File: src/rtl/sum_arbiter_pkg.sv
// ============================================================================
// Module  : sum_arbiter_pkg
// Purpose : Shared types and defaults for the triangular-sum arbiter.
//           The engine FSM encoding and the default widths live here.
//           The widths are also shared with the sum/BCD display path.
// Ports   : none (package)
// Revision: 1.0 - initial release
// ============================================================================
`default_nettype none

package sum_arbiter_pkg;

  // Engine FSM encoding
  typedef enum logic [1:0] {
    S_IDLE = 2'd0,
    S_RUN  = 2'd1,
    S_DONE = 2'd2
  } state_t;

  // Default geometry. SUM_W >= 2*N_W guarantees the sum cannot overflow.
  localparam int DEF_NUM_REQ = 2;
  localparam int DEF_N_W     = 4;
  localparam int DEF_SUM_W   = 8;

endpackage

`default_nettype wire

File: src/rtl/sum_arbiter_if.sv
// ============================================================================
// Module  : sum_arbiter_if
// Purpose : Request/result bundle between the requesters and the shared
//           triangular-sum engine.
// Signals : req       - per-requester request level
//           n_in      - packed N values, slice i belongs to req[i]
//           ack       - one-cycle accept pulse, one-hot
//           busy      - engine occupied (RUN or DONE)
//           res_valid - one-cycle result pulse
//           res_id    - owner of the result (held)
//           res_sum   - triangular sum (held)
// Modports: master (requester side), slave (engine side)
// Revision: 1.0 - initial release
// ============================================================================
`default_nettype none

interface sum_arbiter_if #(
  parameter int NUM_REQ = 2,
  parameter int N_W     = 4,
  parameter int SUM_W   = 8,
  parameter int ID_W    = $clog2(NUM_REQ)
);
  logic [NUM_REQ-1:0]     req;
  logic [NUM_REQ*N_W-1:0] n_in;
  logic [NUM_REQ-1:0]     ack;
  logic                   busy;
  logic                   res_valid;
  logic [ID_W-1:0]        res_id;
  logic [SUM_W-1:0]       res_sum;

  modport master (
    output req, n_in,
    input  ack, busy, res_valid, res_id, res_sum
  );

  modport slave (
    input  req, n_in,
    output ack, busy, res_valid, res_id, res_sum
  );
endinterface

`default_nettype wire

File: src/rtl/sum_arbiter_rr.sv
// ============================================================================
// Module  : sum_arbiter_rr
// Purpose : Combinational round-robin arbiter. The winner is the first set
//           request scanning upward from ptr+1, wrapping through 0..ptr.
// Ports   : req_i     - request vector
//           ptr_i     - id of the last winner
//           grant_o   - one-hot grant
//           gid_o     - binary id of the grant
//           valid_o   - at least one request present
// Revision: 1.0 - initial release
// ============================================================================
`default_nettype none

module sum_arbiter_rr #(
  parameter int NUM_REQ = 2,
  parameter int ID_W    = $clog2(NUM_REQ)
) (
  input  wire logic [NUM_REQ-1:0] req_i,
  input  wire logic [ID_W-1:0]    ptr_i,
  output logic      [NUM_REQ-1:0] grant_o,
  output logic      [ID_W-1:0]    gid_o,
  output logic                    valid_o
);

  // Two passes: ids above the pointer take precedence over the wrapped range.
  always_comb begin
    grant_o = '0;
    gid_o   = '0;
    valid_o = 1'b0;
    for (int j = 0; j < NUM_REQ; j++) begin
      if (!valid_o && req_i[j] && (ID_W'(j) > ptr_i)) begin
        valid_o    = 1'b1;
        grant_o[j] = 1'b1;
        gid_o      = ID_W'(j);
      end
    end
    for (int j = 0; j < NUM_REQ; j++) begin
      if (!valid_o && req_i[j] && (ID_W'(j) <= ptr_i)) begin
        valid_o    = 1'b1;
        grant_o[j] = 1'b1;
        gid_o      = ID_W'(j);
      end
    end
  end

endmodule

`default_nettype wire

File: src/rtl/sum_arbiter.sv
// ============================================================================
// Module  : sum_arbiter
// Purpose : Shares one iterative triangular-sum engine (S = 1+2+...+N)
//           between NUM_REQ requesters with round-robin arbitration and a
//           tagged one-cycle result pulse.
// Ports   : clk_i  - clock, rising edge
//           rst_ni - asynchronous active-low reset
//           bus    - sum_arbiter_if.slave (req/n_in in; ack/busy/res_* out)
// Revision: 1.0 - initial release
// ============================================================================
`default_nettype none

module sum_arbiter
  import sum_arbiter_pkg::*;
#(
  parameter int NUM_REQ = DEF_NUM_REQ,
  parameter int N_W     = DEF_N_W,
  parameter int SUM_W   = DEF_SUM_W,
  parameter int ID_W    = $clog2(NUM_REQ)
) (
  input wire logic clk_i,
  input wire logic rst_ni,
  sum_arbiter_if.slave bus
);

  state_t             state_q, state_d;
  logic [ID_W-1:0]    ptr_q, ptr_d;
  logic [ID_W-1:0]    gid_q, gid_d;
  logic [N_W-1:0]     n_lat_q, n_lat_d;
  logic [SUM_W-1:0]   acc_q, acc_d;
  logic [SUM_W-1:0]   ctr_q, ctr_d;
  logic [NUM_REQ-1:0] ack_q, ack_d;
  logic               res_valid_q, res_valid_d;
  logic [ID_W-1:0]    res_id_q, res_id_d;
  logic [SUM_W-1:0]   res_sum_q, res_sum_d;

  logic [NUM_REQ-1:0] grant;
  logic [ID_W-1:0]    grant_id;
  logic               any_req;
  logic [N_W-1:0]     n_sel;

  sum_arbiter_rr #(
    .NUM_REQ (NUM_REQ),
    .ID_W    (ID_W)
  ) u_rr (
    .req_i   (bus.req),
    .ptr_i   (ptr_q),
    .grant_o (grant),
    .gid_o   (grant_id),
    .valid_o (any_req)
  );

  // Pick the N slice belonging to the one-hot winner.
  always_comb begin
    n_sel = '0;
    for (int j = 0; j < NUM_REQ; j++) begin
      if (grant[j]) begin
        n_sel = bus.n_in[j*N_W +: N_W];
      end
    end
  end

  always_comb begin
    state_d     = state_q;
    ptr_d       = ptr_q;
    gid_d       = gid_q;
    n_lat_d     = n_lat_q;
    acc_d       = acc_q;
    ctr_d       = ctr_q;
    ack_d       = '0;
    res_valid_d = 1'b0;
    res_id_d    = res_id_q;
    res_sum_d   = res_sum_q;
    unique case (state_q)
      S_IDLE: begin
        if (any_req) begin
          n_lat_d = n_sel;
          gid_d   = grant_id;
          ptr_d   = grant_id;
          ack_d   = grant;
          acc_d   = '0;
          ctr_d   = SUM_W'(1);
          state_d = S_RUN;
        end
      end
      S_RUN: begin
        // One addend per cycle; the first miss moves on to publish.
        if (ctr_q <= SUM_W'(n_lat_q)) begin
          acc_d = acc_q + ctr_q;
          ctr_d = ctr_q + SUM_W'(1);
        end else begin
          state_d = S_DONE;
        end
      end
      S_DONE: begin
        res_sum_d   = acc_q;
        res_id_d    = gid_q;
        res_valid_d = 1'b1;
        state_d     = S_IDLE;
      end
      default: state_d = S_IDLE;
    endcase
  end

  // Pointer resets to the last id so requester 0 wins the first grant.
  always_ff @(posedge clk_i or negedge rst_ni) begin
    if (!rst_ni) begin
      state_q     <= S_IDLE;
      ptr_q       <= ID_W'(NUM_REQ - 1);
      gid_q       <= '0;
      n_lat_q     <= '0;
      acc_q       <= '0;
      ctr_q       <= '0;
      ack_q       <= '0;
      res_valid_q <= 1'b0;
      res_id_q    <= '0;
      res_sum_q   <= '0;
    end else begin
      state_q     <= state_d;
      ptr_q       <= ptr_d;
      gid_q       <= gid_d;
      n_lat_q     <= n_lat_d;
      acc_q       <= acc_d;
      ctr_q       <= ctr_d;
      ack_q       <= ack_d;
      res_valid_q <= res_valid_d;
      res_id_q    <= res_id_d;
      res_sum_q   <= res_sum_d;
    end
  end

  assign bus.ack       = ack_q;
  assign bus.busy      = (state_q != S_IDLE);
  assign bus.res_valid = res_valid_q;
  assign bus.res_id    = res_id_q;
  assign bus.res_sum   = res_sum_q;

endmodule

`default_nettype wire
File: src/flat_wrapper.sv
// flat-port wrapper written by rule: the top's interface ports become plain ports
module sum_arbiter_flat import sum_arbiter_pkg::*;
#(
  parameter int NUM_REQ = DEF_NUM_REQ,
  parameter int N_W     = DEF_N_W,
  parameter int SUM_W   = DEF_SUM_W,
  parameter int ID_W    = $clog2(NUM_REQ)
)
  (clk_i, rst_ni, bus_req, bus_n_in, bus_ack, bus_busy, bus_res_valid, bus_res_id, bus_res_sum);
  sum_arbiter_if #(.NUM_REQ(NUM_REQ), .N_W(N_W), .SUM_W(SUM_W), .ID_W(ID_W)) bus_i ();
  input wire logic clk_i;
  input wire logic rst_ni;
  input wire logic [$bits(bus_i.req)-1:0] bus_req;
  input wire logic [$bits(bus_i.n_in)-1:0] bus_n_in;
  output wire logic [$bits(bus_i.ack)-1:0] bus_ack;
  output wire logic [$bits(bus_i.busy)-1:0] bus_busy;
  output wire logic [$bits(bus_i.res_valid)-1:0] bus_res_valid;
  output wire logic [$bits(bus_i.res_id)-1:0] bus_res_id;
  output wire logic [$bits(bus_i.res_sum)-1:0] bus_res_sum;
  assign bus_i.req = bus_req;
  assign bus_i.n_in = bus_n_in;
  assign bus_ack = bus_i.ack;
  assign bus_busy = bus_i.busy;
  assign bus_res_valid = bus_i.res_valid;
  assign bus_res_id = bus_i.res_id;
  assign bus_res_sum = bus_i.res_sum;
  sum_arbiter #(.NUM_REQ(NUM_REQ), .N_W(N_W), .SUM_W(SUM_W), .ID_W(ID_W)) u_core (.clk_i(clk_i), .rst_ni(rst_ni), .bus(bus_i));
endmodule
File: config.mk
export PLATFORM = asap7
export DESIGN_NAME = sum_arbiter_flat
export DESIGN_NICKNAME = d
export VERILOG_FILES = /design/src/rtl/sum_arbiter_pkg.sv /design/src/rtl/sum_arbiter_if.sv /design/src/rtl/sum_arbiter_rr.sv /design/src/rtl/sum_arbiter.sv /design/src/flat_wrapper.sv
export SDC_FILE = /design/constraint.sdc
export NUM_CORES = 1
export LEC_CHECK = 0
export BUFFER_PORTS_ARGS = -buffer_cell BUFx2_ASAP7_75t_R
export CORE_MARGIN = 1
export CORE_UTILIZATION = 50
export CORNER = BC
export CTS_BUF_LIST = BUFx4_ASAP7_75t_R BUFx8_ASAP7_75t_R
export CTS_CLUSTER_DIAMETER = 8
export DETAILED_ROUTE_END_ITERATION = 7
export PLACE_DENSITY = 0.74
export SLEW_MARGIN = 20
export SYNTH_ARGS = -nofsm -noshare
export SYNTH_HDL_FRONTEND = slang
export SYNTH_SLANG_ARGS = --single-unit
File: constraint.sdc
# times in ps, capacitances in fF
create_clock -name clk_i -period 240 [get_ports clk_i]
set_input_delay 48 -clock clk_i [delete_from_list [all_inputs] [get_ports clk_i]]
set_output_delay 48 -clock clk_i [all_outputs]
set_load 1 [all_outputs]
==> results of run 1 <==
==> registers in the layout, summed over array words and instances (netlist names) <==
name and count:
u_core.n_lat_q 4, u_core.ctr_q 8, u_core.bus.ack 2, u_core.bus.res_sum 8, u_core.gid_q 1, u_core.bus.res_valid 1
u_core.state_q 2, u_core.ptr_q 1, u_core.bus.res_id 1, u_core.acc_q 8
==> power groups by stage <==
stage          sequential, mW  combinational [mW]  clock (mW)
2_1_floorplan           0.375               0.468           0
3_3_place_gp            0.377               0.581           0
3_5_place_dp            0.379               0.586           0
4_1_cts                 0.374               0.592       0.141
5_1_grt                 0.377               0.619       0.148
6_report                0.373               0.593       0.140
==> worst max-delay path: cells and delay by family, from the launching register on <==
kind / cells / cell delay, ps
AOI/OAI and AO/OA: 2 / 38
DFF: 1 / 43
xor gates and xnor gates: 1 / 21
and+or+nand+nor: 3 / 47
adders and majority gates: 3 / 78
==> worst paths after layout <==
path                                                endpoint  slack (ps)                   startpoint
setup / recovery                 u_core.acc_q[7]$_DFFE_PN0P_         0.1  u_core.acc_q[0]$_DFFE_PN0P_
hold / removal             u_core.bus.res_sum[4]$_DFFE_PN0P_          24                       rst_ni
setup reg to reg                 u_core.acc_q[7]$_DFFE_PN0P_         0.1  u_core.acc_q[0]$_DFFE_PN0P_
hold reg to reg                  u_core.acc_q[2]$_DFFE_PN0P_          47  u_core.acc_q[2]$_DFFE_PN0P_
max in group asynchronous           u_core.ptr_q$_DFFE_PN1P_         164                       rst_ni
min in group clk_i             u_core.n_lat_q[0]$_DFFE_PN0P_          31                  bus_n_in[4]
==> placed cells by master, fill, tap and decap left out, types with 2 or more instances in the layout <==
master	n
DFFASRHQNx1_ASAP7_75t_R	36
TIEHIx1_ASAP7_75t_R	36
INVx1_ASAP7_75t_R	30
BUFx2_ASAP7_75t_R	24
OA21x2_ASAP7_75t_R	19
BUFx3_ASAP7_75t_R	14
OR3x1_ASAP7_75t_R	11
AND2x2_ASAP7_75t_R	9
AOI21x1_ASAP7_75t_R	7
NOR2x1_ASAP7_75t_R	7
AO221x1_ASAP7_75t_R	7
AO21x1_ASAP7_75t_R	6
BUFx4_ASAP7_75t_R	6
OAI21x1_ASAP7_75t_R	5
NAND2x1_ASAP7_75t_R	4
OA211x2_ASAP7_75t_R	4
XNOR2x2_ASAP7_75t_R	4
AND3x1_ASAP7_75t_R	4
MAJx2_ASAP7_75t_R	4
INVx2_ASAP7_75t_R	3
OR2x2_ASAP7_75t_R	2
INVx3_ASAP7_75t_R	2
AO21x2_ASAP7_75t_R	2
FAx1_ASAP7_75t_R	2
==> kinds of logic after synthesis <==
kind of cell,share of synthesized area
adders and majority gates,0.0330
xor gates and xnor gates,0.0284
buffers and inverters,0.0769
and+or+nand+nor,0.142
other,0.00155
AOI/OAI and AO/OA,0.235
DFF,0.483
==> stage by stage <==
stage          setup WS [ps]  cells
2_1_floorplan          -13.1    223
3_3_place_gp            2.03    305
3_5_place_dp          -0.238    305
4_1_cts                -2.45    314
5_1_grt                -4.76    315
6_report               0.123    315
==> cell type report <==
cell class | instances | area, um^2 | share of cell area
tie | 36 | 1.57 | 0.0458
sequential | 36 | 13.6 | 0.397
clock inverter | 2 | 0.131 | 0.00381
tap | 54 | 1.57 | 0.0458
timing repair buffer | 38 | 2.97 | 0.0864
inverter | 33 | 1.50 | 0.0436
multi-input combinational | 110 | 12.4 | 0.360
clock buffer | 6 | 0.612 | 0.0178
==> repair_timing <==
item | CTS | global route
setup buffers | 1 | 1
endpoints found under the setup margin | 1 | 2
gates resized for setup | 0 | 0
pin swaps | 1 | 1
==> routing by layer <==
metal	wire length, um	share of wire
M5	13	0.027
M4	38	0.079
M3	261	0.54
M7	0	0
M6	0	0
M2	171	0.35
==> results by group, run 1 <==
Global routing
  • Via count of the first global-routing pass: about 1800
  • Total track usage: 0.0709
  • GRT busiest layer: M3
  • M3 track demand over resource in global routing: 0.155
  • M2 layer usage reported by global route: 0.135
  • Maximum number of pins on one net before global-route repair: 37
  • Global-route congestion overflow total: 0
  • M4 Use GR: 0.0303
  • Wire length of the first global-routing pass: roughly 800 um

Floorplanning
  • Core footprint: between 50 and 60 um^2
  • Die area: 90.6 um^2
  • Number of rows created at floorplan: 27
  • Horizontal extent of the die: 9.52 um
  • Number of primary I/O pins: 25
  • Initial standard-cell utilization of the core: 0.520
  • Overall die height: 9.52 um

Timing
  • Maximum frequency from static timing analysis: around 4200 MHz
  • Clock Skew: 2.52 ps
  • Share of the clock period used by the worst path: 0.999
  • Final worst path period need: 240 ps
  • Final count of pins violating max slew: 0
  • Relative slew slack: 0.634
  • Number of hold violations in the final report: 0
  • Final setup violation count: 0
  • TNS Setup: 0 ps
  • Setup repair after global routing missed its margin: true
  • Measured slew at the worst slew-check pin: 117 ps
  • Tightest hold margin: 23.9 ps

Routing
  • Remaining antenna violation count after routing: 0
  • Violation count after the first detailed-route iteration: 39
  • Via density: 6.01
  • Total wire length after detailed routing: 484 um
  • Routed length per instance: 1.54 um
  • DRC violations left: 0
  • Routed via count: 1894
  • First-pass detailed-route iteration total: 4

Yosys
  • Cell type contributing the most total cell area after synthesis: DFFASRHQNx1_ASAP7_75t_R
  • Sequential element share of the synthesized area: 0.483
  • Synth Cell Area: 28.3 um^2
  • Synth top cells by count: 36 x DFFASRHQNx1_ASAP7_75t_R, 30 x INVx1_ASAP7_75t_R, 19 x OA21x2_ASAP7_75t_R
  • Most used standard cell by instance count after synthesis: DFFASRHQNx1_ASAP7_75t_R
  • Share of flip-flops with an asynchronous set or reset: 1.00
  • Post-Syn Area per Cell: about 0.15 um^2
  • Proportion of netlist area held by the largest area contributor: 0.483
  • Post-synth top flop: DFFASRHQNx1_ASAP7_75t_R
  • Warning count from the yosys run: 1
  • Cells after synthesis: 188
  • Number of distinct library cells after synthesis: 37
  • #FFs+latches synth: 36
  • Top cells by area in the synthesized netlist: DFFASRHQNx1_ASAP7_75t_R 48%, OA21x2_ASAP7_75t_R 6.9%, INVx1_ASAP7_75t_R 4.6%

Pwr
  • Max VDD drop: 6160 uV
  • Relative contribution of sequential cells to total power: 0.337
  • Power per cell area: 32200 nW/um^2
  • Fraction of power spent switching nets: 0.385
  • Sw power: approximately 0.43 mW
  • Clock network fraction of design power: 0.127
  • Static leakage: 16.5 nW
  • Part of the total power dissipated in combinational logic: 0.536
  • Total internal power: 0.681 mW
  • Overall power consumption: 1.11 mW

Clock tree
  • Clock tree from TritonCTS: done
  • TritonCTS buffer count: 5
  • Number of hold buffers added after CTS: 0
  • Clock Path Buffers: 2
  • Clock tree sinks: 36
  • Master cell of the clock root buffer: BUFx4_ASAP7_75t_R
  • Skew-Pair Late Insertion Delay: about 42 ps
  • Maximum level of the CTS H-tree: 2
  • Clock transition at path regs: roughly 17 ps

Place
  • Port Buf Inserts: 24
  • Detail Placement HPWL: 365 um
  • Post-detailed-placement cell area: 33.5 um^2
  • Global placement routability congestion: ~0.50

Setup path
  • Ordered cell list for the critical path: OR2x2 -> FAx1 -> FAx1 -> MAJx2 -> OA221x2 -> OR2x2 -> XNOR2x2 -> AOI211x1 -> NOR2x1
  • Arrival time of data at the critical path endpoint: around 270 ps
  • Worst Reg2Reg Path Length in Cells: 9
  • Startpoint Class: register
  • Required time worst endpoint: 269 ps
  • Capturing element type of the critical path: register
  • Worst setup path category: register to register
  • Critical path fanouts, max: 2
  • Slowest CP cell: DFFASRHQNx1_ASAP7_75t_R
  • Peak per-stage delay on the critical path: 43 ps

Layout
  • Number of filler instances in the final layout: 288
  • Share of final-layout standard cells stronger than drive strength 1: 0.383
  • Final core utilization: 0.633
  • Final cell area excluding filler cells: 34.4 um^2
  • Antenna diodes: 0
  • Area added between synthesis and finish: 21.8%
  • Net count, final: ~270

Flow run
  • Number of max-cap violations: 0

Hold path
  • Worst min-delay path category: input pin to async pin

Run status
  • Outcome: finished clean
No activity file was read; power rests on OpenSTA's default activity.
==> run 2, diff against run 1 <==
--- a/config.mk
+++ b/config.mk
@@ -10,9 +10,8 @@
 export CORE_UTILIZATION = 50
 export CORNER = BC
 export CTS_BUF_LIST = BUFx4_ASAP7_75t_R BUFx8_ASAP7_75t_R
-export CTS_CLUSTER_DIAMETER = 8
 export DETAILED_ROUTE_END_ITERATION = 7
-export PLACE_DENSITY = 0.74
+export PLACE_DENSITY = 0.72
 export SLEW_MARGIN = 20
 export SYNTH_ARGS = -nofsm -noshare
 export SYNTH_HDL_FRONTEND = slang
==> constraint.sdc (replaced) <==
# times in ps, capacitances in fF
create_clock -name clk_i -period 310 [get_ports clk_i]
set_input_delay 62 -clock clk_i [delete_from_list [all_inputs] [get_ports clk_i]]
set_output_delay 62 -clock clk_i [all_outputs]
set_load 1 [all_outputs]
==> run 2 against run 1 <==
Compared with the run above:
- worst hold slack gained 13 ps
- setup slack gained 45 ps
- critical path type unchanged
- final cell count shrank 4.4%
- clock power fell by 24%
- largest cell class unchanged
- wire length fell by 5.8%
- fmax shrank 9.4%
- design area down 3.6%
- flip-flop and latch count is the same
==> results by group, run 2 (same netlist as run 1, synthesis figures left out) <==
Routing
  • WL M2: 168 um (-1.8%)
  • Total wire length after detailed routing: 456 um (-5.8%)
  • Routed via count: 1805 (-4.7%)
  • Remaining antenna violation count after routing: 0 (unchanged)
  • First-pass detailed-route iteration total: 4 (unchanged)
  • Violation count after the first detailed-route iteration: 71 (+82%)
  • Routed length per instance: 1.51 um (-1.4%)
  • DR WL M4: 38 um (unchanged)
  • Via density: 6.00 (-0.27%)
  • Amount of wire on M3 after detailed routing: 233 um (-11%)
  • DRC violations left: 0 (unchanged)

Run status
  • Outcome: finished clean

Setup path
  • Critical path depth in cells: 9 (unchanged)
  • Worst setup path startpoint: u_core.ctr_q[0]$_DFFE_PN0P_
  • Required time worst endpoint: 339 ps (+70 ps)
  • Reg-to-reg startpoint: u_core.ctr_q[0]$_DFFE_PN0P_
  • Crit Reg-Reg Endpoint: u_core.acc_q[7]$_DFFE_PN0P_
  • Startpoint Class: register
  • Setup crit end: u_core.acc_q[7]$_DFFE_PN0P_
  • Arrival time of data at the critical path endpoint: 294 ps (+25 ps)
  • Crit path buffers/inverters: 0 (unchanged)
  • Slowest CP cell: DFFASRHQNx1_ASAP7_75t_R
  • Peak per-stage delay on the critical path: 56 ps (+13 ps)
  • Worst setup path category: register to register
  • Reg2Reg Setup Slack: 45 ps (+45 ps)
  • Worst Reg2Reg Path Length in Cells: 9 (unchanged)
  • Ordered cell list for the critical path: OR2x2 -> FAx1 -> FAx1 -> MAJx2 -> OA221x2 -> OR2x2 -> XNOR2x2 -> AOI211x1 -> NOR2x1
  • Largest delay contributor family on the critical path: adder cells
  • Critical path fanouts, max: 5 (+3)
  • Capturing element type of the critical path: register

Layout
  • Most frequent cells in the layout: 36 x DFFASRHQNx1_ASAP7_75t_R, 36 x TIEHIx1_ASAP7_75t_R, 30 x INVx1_ASAP7_75t_R
  • Final cell area excluding filler cells: 33.2 um^2 (-3.6%)
  • Net count, final: 260 (-5.1%)
  • Share of final-layout standard cells stronger than drive strength 1: 0.348 (-0.0350)
  • Antenna diodes: 0 (unchanged)
  • Area added between synthesis and finish: 17.4%

Global routing
  • Global-route congestion overflow total: 0 (unchanged)
  • M4 Use GR: 0.0303 (unchanged)
  • Total track usage: 0.0675 (-0.00340)
  • Via count of the first global-routing pass: 1706 (-5.1%)
  • M2 layer usage reported by global route: 0.143 (+0.00776)
  • Maximum number of pins on one net before global-route repair: 37 (unchanged)
  • M3 track demand over resource in global routing: 0.134 (-0.0209)
  • GRT busiest layer: M2
  • Wire length of the first global-routing pass: 770 um (-3.9%)

Timing
  • Clock Skew: 2.80 ps (+0.282 ps)
  • Relative slew slack: 0.644 (+0.0105)
  • Final count of pins violating max slew: 0 (unchanged)
  • Setup repair after global routing missed its margin: false
  • Measured slew at the worst slew-check pin: 114 ps (-3.35 ps)
  • Final setup violation count: 0 (unchanged)
  • TNS Setup: 0 ps (unchanged)
  • Final worst path period need: 265 ps (+25.0 ps)
  • Maximum frequency from static timing analysis: 3780 MHz (-9.4%)
  • Share of the clock period used by the worst path: 0.854 (-0.145)
  • Number of hold violations in the final report: 0 (unchanged)
  • Final WS setup: 45.1 ps (+45.0 ps)

Floorplanning
  • Die area: 90.6 um^2 (unchanged)
  • Overall die height: 9.52 um (unchanged)
  • Number of rows created at floorplan: 27 (unchanged)
  • Core footprint: 54.3 um^2 (unchanged)
  • Number of primary I/O pins: 25 (unchanged)
  • Horizontal extent of the die: 9.52 um (unchanged)
  • Initial standard-cell utilization of the core: 0.520 (unchanged)

Clock tree
  • Clock tree sinks: 36 (unchanged)
  • Clock transition at path regs: 17 ps (about the same)
  • TritonCTS buffer count: 5 (unchanged)
  • Number of buffers inserted to repair setup after CTS: 0 (-1)
  • Number of hold buffers added after CTS: 0 (unchanged)
  • Number of cells upsized or downsized after cts: 0 (unchanged)
  • Master cell of the clock root buffer: BUFx4_ASAP7_75t_R
  • Clock tree from TritonCTS: done
  • Skew-Pair Late Insertion Delay: 42 ps (about the same)
  • Clock Path Buffers: 2 (unchanged)
  • Maximum level of the CTS H-tree: 2 (unchanged)

Place
  • Port Buf Inserts: 24 (unchanged)
  • Global placement routability congestion: 0.518 (+2.9%)
  • Pre-CTS worst setup slack: 46.0 ps (+46.3 ps)
  • Post-detailed-placement cell area: 32.4 um^2 (-3.1%)
  • Detail Placement HPWL: 349 um (-4.5%)

Pwr
  • Overall power consumption: 0.816 mW (-26%)
  • Static leakage: 15.0 nW (-9.5%)
  • Power per cell area: 24600 nW/um^2 (-24%)
  • Max VDD drop: 4960 uV (-20%)

Hold path
  • Worst min-delay path category: input pin to async pin

Flow run
  • Number of max-cap violations: 0 (unchanged)
[run 2: changes by cell type in the layout (fill, tap and decap cells not counted)]
cell and delta:
BUFx3_ASAP7_75t_R -14, BUFx4_ASAP7_75t_R -1, INVx4_ASAP7_75t_R +1
[run 2: worst min-delay path by stage]
stage,from,endpoint,slack [ps],depth (start not counted)
global placement,u_core.acc_q[2]$_DFFE_PN0P_,u_core.acc_q[2]$_DFFE_PN0P_,45,2
floorplan,rst_ni,u_core.ptr_q$_DFFE_PN1P_,36,0
CTS,rst_ni,u_core.bus.ack[1]$_DFF_PN0_,41,1
finish,rst_ni,u_core.bus.ack[1]$_DFF_PN0_,37,1
global route,rst_ni,u_core.bus.res_sum[3]$_DFFE_PN0P_,42,1
detailed placement,u_core.acc_q[4]$_DFFE_PN0P_,u_core.acc_q[4]$_DFFE_PN0P_,46,1
[run 2: per-layer routing]
metal	part of all wire	vias up
M7	0	-
M6	0	0
M5	0.033	0
M4	0.083	16
M3	0.51	83
M2	0.37	997
M1	-	709
[run 2: cell type report]
cell class	count	area (um^2)
repair buffers	24	1.75
inverters	33	1.50
multi-input cells	110	12.4
well taps	54	1.57
clock buffers	5	0.510
clock inverters	3	0.219
fillers	282	21.2
flip-flops and latches	36	13.6
tie cells	36	1.57
[run 2: power by group]
group | switching (mW) | internal, mW | total [mW]
Combinational | 0.208 | 0.202 | 0.410
Clock | 0.0623 | 0.0434 | 0.106
Sequential | 0.0504 | 0.249 | 0.300
Total | 0.321 | 0.494 | 0.816
[run 2: through the flow]
step	cells	hold WS, ps	utilization
6_report	301	37.4	0.611
4_1_cts	301	40.5	0.611
3_5_place_dp	293	46.3	0.597
2_1_floorplan	223	36.2	-
3_3_place_gp	293	45.5	0.597
5_1_grt	301	42.2	0.611
[run 2: worst reg2reg max path, stage delays in order, from the launching register on]
cell	delay (ps)
DFFASRHQNx1_ASAP7_75t_R	56
OR2x2_ASAP7_75t_R	25
FAx1_ASAP7_75t_R	27
FAx1_ASAP7_75t_R	30
MAJx2_ASAP7_75t_R	29
OA221x2_ASAP7_75t_R	23
OR2x2_ASAP7_75t_R	17
XNOR2x2_ASAP7_75t_R	21
AOI211x1_ASAP7_75t_R	15
NOR2x1_ASAP7_75t_R	10
==> run 3, diff against run 2 <==
--- a/config.mk
+++ b/config.mk
@@ -6,12 +6,13 @@
 export NUM_CORES = 1
 export LEC_CHECK = 0
 export BUFFER_PORTS_ARGS = -buffer_cell BUFx2_ASAP7_75t_R
-export CORE_MARGIN = 1
+export CORE_MARGIN = 1.5
 export CORE_UTILIZATION = 50
 export CORNER = BC
 export CTS_BUF_LIST = BUFx4_ASAP7_75t_R BUFx8_ASAP7_75t_R
 export DETAILED_ROUTE_END_ITERATION = 7
 export PLACE_DENSITY = 0.72
+export RECOVER_POWER = 25
 export SLEW_MARGIN = 20
 export SYNTH_ARGS = -nofsm -noshare
 export SYNTH_HDL_FRONTEND = slang
==> run 3 against run 2 <==
Compared with the run above:
- sequential power hardly changed
- highest routed layer unchanged
- register-to-register slack hardly changed
- final cell count stayed put
- largest cell class unchanged
- flip-flop and latch count stayed put
- first-iteration DRC count is 7.0% higher
- via count is 3.9% higher
==> results by group, run 3 (same netlist as run 1, synthesis figures left out) <==
Layout
  • Share of final-layout standard cells stronger than drive strength 1: 0.348 (unchanged)
  • Most frequent cells in the layout: 36 x DFFASRHQNx1_ASAP7_75t_R, 36 x TIEHIx1_ASAP7_75t_R, 30 x INVx1_ASAP7_75t_R
  • Area occupied by registers: 13.6 um^2 (unchanged)
  • Area added between synthesis and finish: 17.4% (about the same)
  • Antenna diodes: 0 (unchanged)
  • Combined area of the multi-input logic cells: 12.4 um^2 (unchanged)
  • Number of filler instances in the final layout: 299 (+6.0%)
  • Net count, final: 260 (unchanged)

Routing
  • Via density: 6.23 (+3.9%)
  • DR WL M4: 41 um (+7.9%)
  • WL M2: 175 um (+4.2%)
  • Remaining antenna violation count after routing: 0 (unchanged)
  • Routed via count: 1875 (+3.9%)
  • Violation count after the first detailed-route iteration: 76 (+7.0%)
  • Amount of wire on M3 after detailed routing: 252 um (+8.2%)
  • Total wire length after detailed routing: 477 um (+4.6%)
  • DRC violations left: 0 (unchanged)
  • First-pass detailed-route iteration total: 4 (unchanged)
  • Routed length per instance: 1.58 um (+4.6%)

Place
  • Global placement routability congestion: 0.502 (-3.0%)
  • Port Buf Inserts: 24 (unchanged)
  • Detail Placement HPWL: 357 um (+2.1%)
  • Pre-CTS worst setup slack: 46.8 ps (+0.731 ps)

Setup path
  • Required time worst endpoint: 338 ps (about the same)
  • Ordered cell list for the critical path: OR2x2 -> FAx1 -> FAx1 -> MAJx2 -> OA221x2 -> OR2x2 -> XNOR2x2 -> AOI211x1 -> NOR2x1
  • Critical path fanouts, max: 5 (unchanged)
  • Peak per-stage delay on the critical path: 55 ps (about the same)
  • Worst setup path startpoint: u_core.ctr_q[0]$_DFFE_PN0P_
  • Crit path buffers/inverters: 0 (unchanged)
  • Capturing element type of the critical path: register
  • Slowest CP cell: DFFASRHQNx1_ASAP7_75t_R
  • Arrival time of data at the critical path endpoint: 294 ps (about the same)
  • Startpoint Class: register
  • Reg-to-reg startpoint: u_core.ctr_q[0]$_DFFE_PN0P_
  • Largest delay contributor family on the critical path: adder cells
  • Worst setup path category: register to register

Floorplanning
  • Number of primary I/O pins: 25 (unchanged)
  • Overall die height: 10.5 um (+11%)
  • Die area: 111 um^2 (+22%)
  • Number of rows created at floorplan: 27 (unchanged)
  • Horizontal extent of the die: 10.5 um (+11%)
  • Core footprint: 54.3 um^2 (unchanged)
  • Initial standard-cell utilization of the core: 0.520 (unchanged)

Pwr
  • Sw power: 0.321 mW (about the same)
  • Total internal power: 0.500 mW (+1.2%)
  • Relative contribution of sequential cells to total power: 0.366 (-0.002)
  • Max VDD drop: 4820 uV (-2.8%)
  • Overall power consumption: 0.821 mW (+0.69%)
  • Fraction of power spent switching nets: 0.391 (-0.00281)
  • Power per cell area: 24700 nW/um^2 (+0.65%)
  • Static leakage: 15.0 nW (about the same)
  • Part of the total power dissipated in combinational logic: 0.502 (about the same)
  • Clock network fraction of design power: 0.132 (+0.002)

Global routing
  • Total track usage: 0.0538 (-0.0137)
  • Global-route congestion overflow total: 0 (unchanged)
  • Wire length of the first global-routing pass: 767 um (-0.39%)
  • Via count of the first global-routing pass: 1743 (+2.2%)
  • Maximum number of pins on one net before global-route repair: 37 (unchanged)

Clock tree
  • Maximum level of the CTS H-tree: 2 (unchanged)
  • TritonCTS buffer count: 5 (unchanged)
  • Number of buffers inserted to repair setup after CTS: 0 (unchanged)
  • Skew-Pair Late Insertion Delay: 42 ps (about the same)
  • Clock tree sinks: 36 (unchanged)
  • Master cell of the clock root buffer: BUFx4_ASAP7_75t_R
  • Number of hold buffers added after CTS: 0 (unchanged)
  • Clock transition at path regs: 18 ps (about the same)
  • Number of cells upsized or downsized after cts: 0 (unchanged)
  • Clock tree from TritonCTS: done
  • Clock Path Buffers: 2 (unchanged)

Timing
  • Final WS setup: 44.8 ps (-0.300 ps)
  • TNS Setup: 0 ps (unchanged)
  • Final setup violation count: 0 (unchanged)
  • Final count of pins violating max slew: 0 (unchanged)
  • Final worst path period need: 265 ps (+0.300 ps)
  • Measured slew at the worst slew-check pin: 117 ps (+2.97 ps)
  • Clock Skew: 3.15 ps (+0.354 ps)
  • Share of the clock period used by the worst path: 0.855 (+0.000968)
  • Setup repair after global routing missed its margin: false
  • Maximum frequency from static timing analysis: 3770 MHz (-0.11%)
  • Relative slew slack: 0.635 (-0.00930)
  • Number of hold violations in the final report: 0 (unchanged)

Flow run
  • Number of max-cap violations: 0 (unchanged)

Run status
  • Outcome: finished clean

Hold path
  • Worst min-delay path category: input pin to async pin
-- run 3: final timing paths --
| check | to | slack [ps] | depth (start not counted) |
|---|---|---|---|
| setup / recovery | u_core.acc_q[7]$_DFFE_PN0P_ | 45 | 9 |
| hold / removal | u_core.bus.ack[1]$_DFF_PN0_ | 37 | 1 |
| setup reg to reg | u_core.acc_q[7]$_DFFE_PN0P_ | 45 | 9 |
| hold reg to reg | u_core.acc_q[4]$_DFFE_PN0P_ | 46 | 1 |
| max in group asynchronous | u_core.ptr_q$_DFFE_PN1P_ | 226 | 1 |
| min in group clk_i | u_core.n_lat_q[0]$_DFFE_PN0P_ | 46 | 3 |
-- run 3: power groups by stage --
stage | Sequential, mW | Combinational, mW | Clock [mW]
after floorplan | 0.291 | 0.362 | 0
after CTS | 0.301 | 0.415 | 0.109
after global placement | 0.303 | 0.411 | 0
final | 0.300 | 0.413 | 0.108
after detailed placement | 0.305 | 0.414 | 0
after global routing | 0.304 | 0.432 | 0.114
-- run 3: routing by layer --
metal  global-route usage  part of all wire  vias up
M4                 0.0245             0.086       15
M6                      0                 0        0
M3                  0.115              0.53       85
M2                  0.108              0.37     1066
M1                      -                 -      709
M7                      0                 0        -
M5                 0.0132             0.017        0
-- run 3: through the flow --
stage | cell area (um^2) | cells | hold WS [ps] | util
global route | 33.2 | 301 | 42.0 | 0.611
floorplan | 29.8 | 223 | 36.2 | -
finish | 33.2 | 301 | 37.4 | 0.611
detailed placement | 32.4 | 293 | 45.9 | 0.597
global placement | 32.4 | 293 | 45.5 | 0.597
CTS | 33.2 | 301 | 41.8 | 0.611
-- run 3: cell type report --
| cell class | count | share of cell area |
|---|---|---|
| clock inverters | 2 | 0.00395 |
| flip-flops and latches | 36 | 0.411 |
| tie cells | 36 | 0.0475 |
| clock buffers | 6 | 0.0185 |
| inverters | 33 | 0.0453 |
| repair buffers | 24 | 0.0527 |
| multi-input cells | 110 | 0.373 |
| well taps | 54 | 0.0475 |
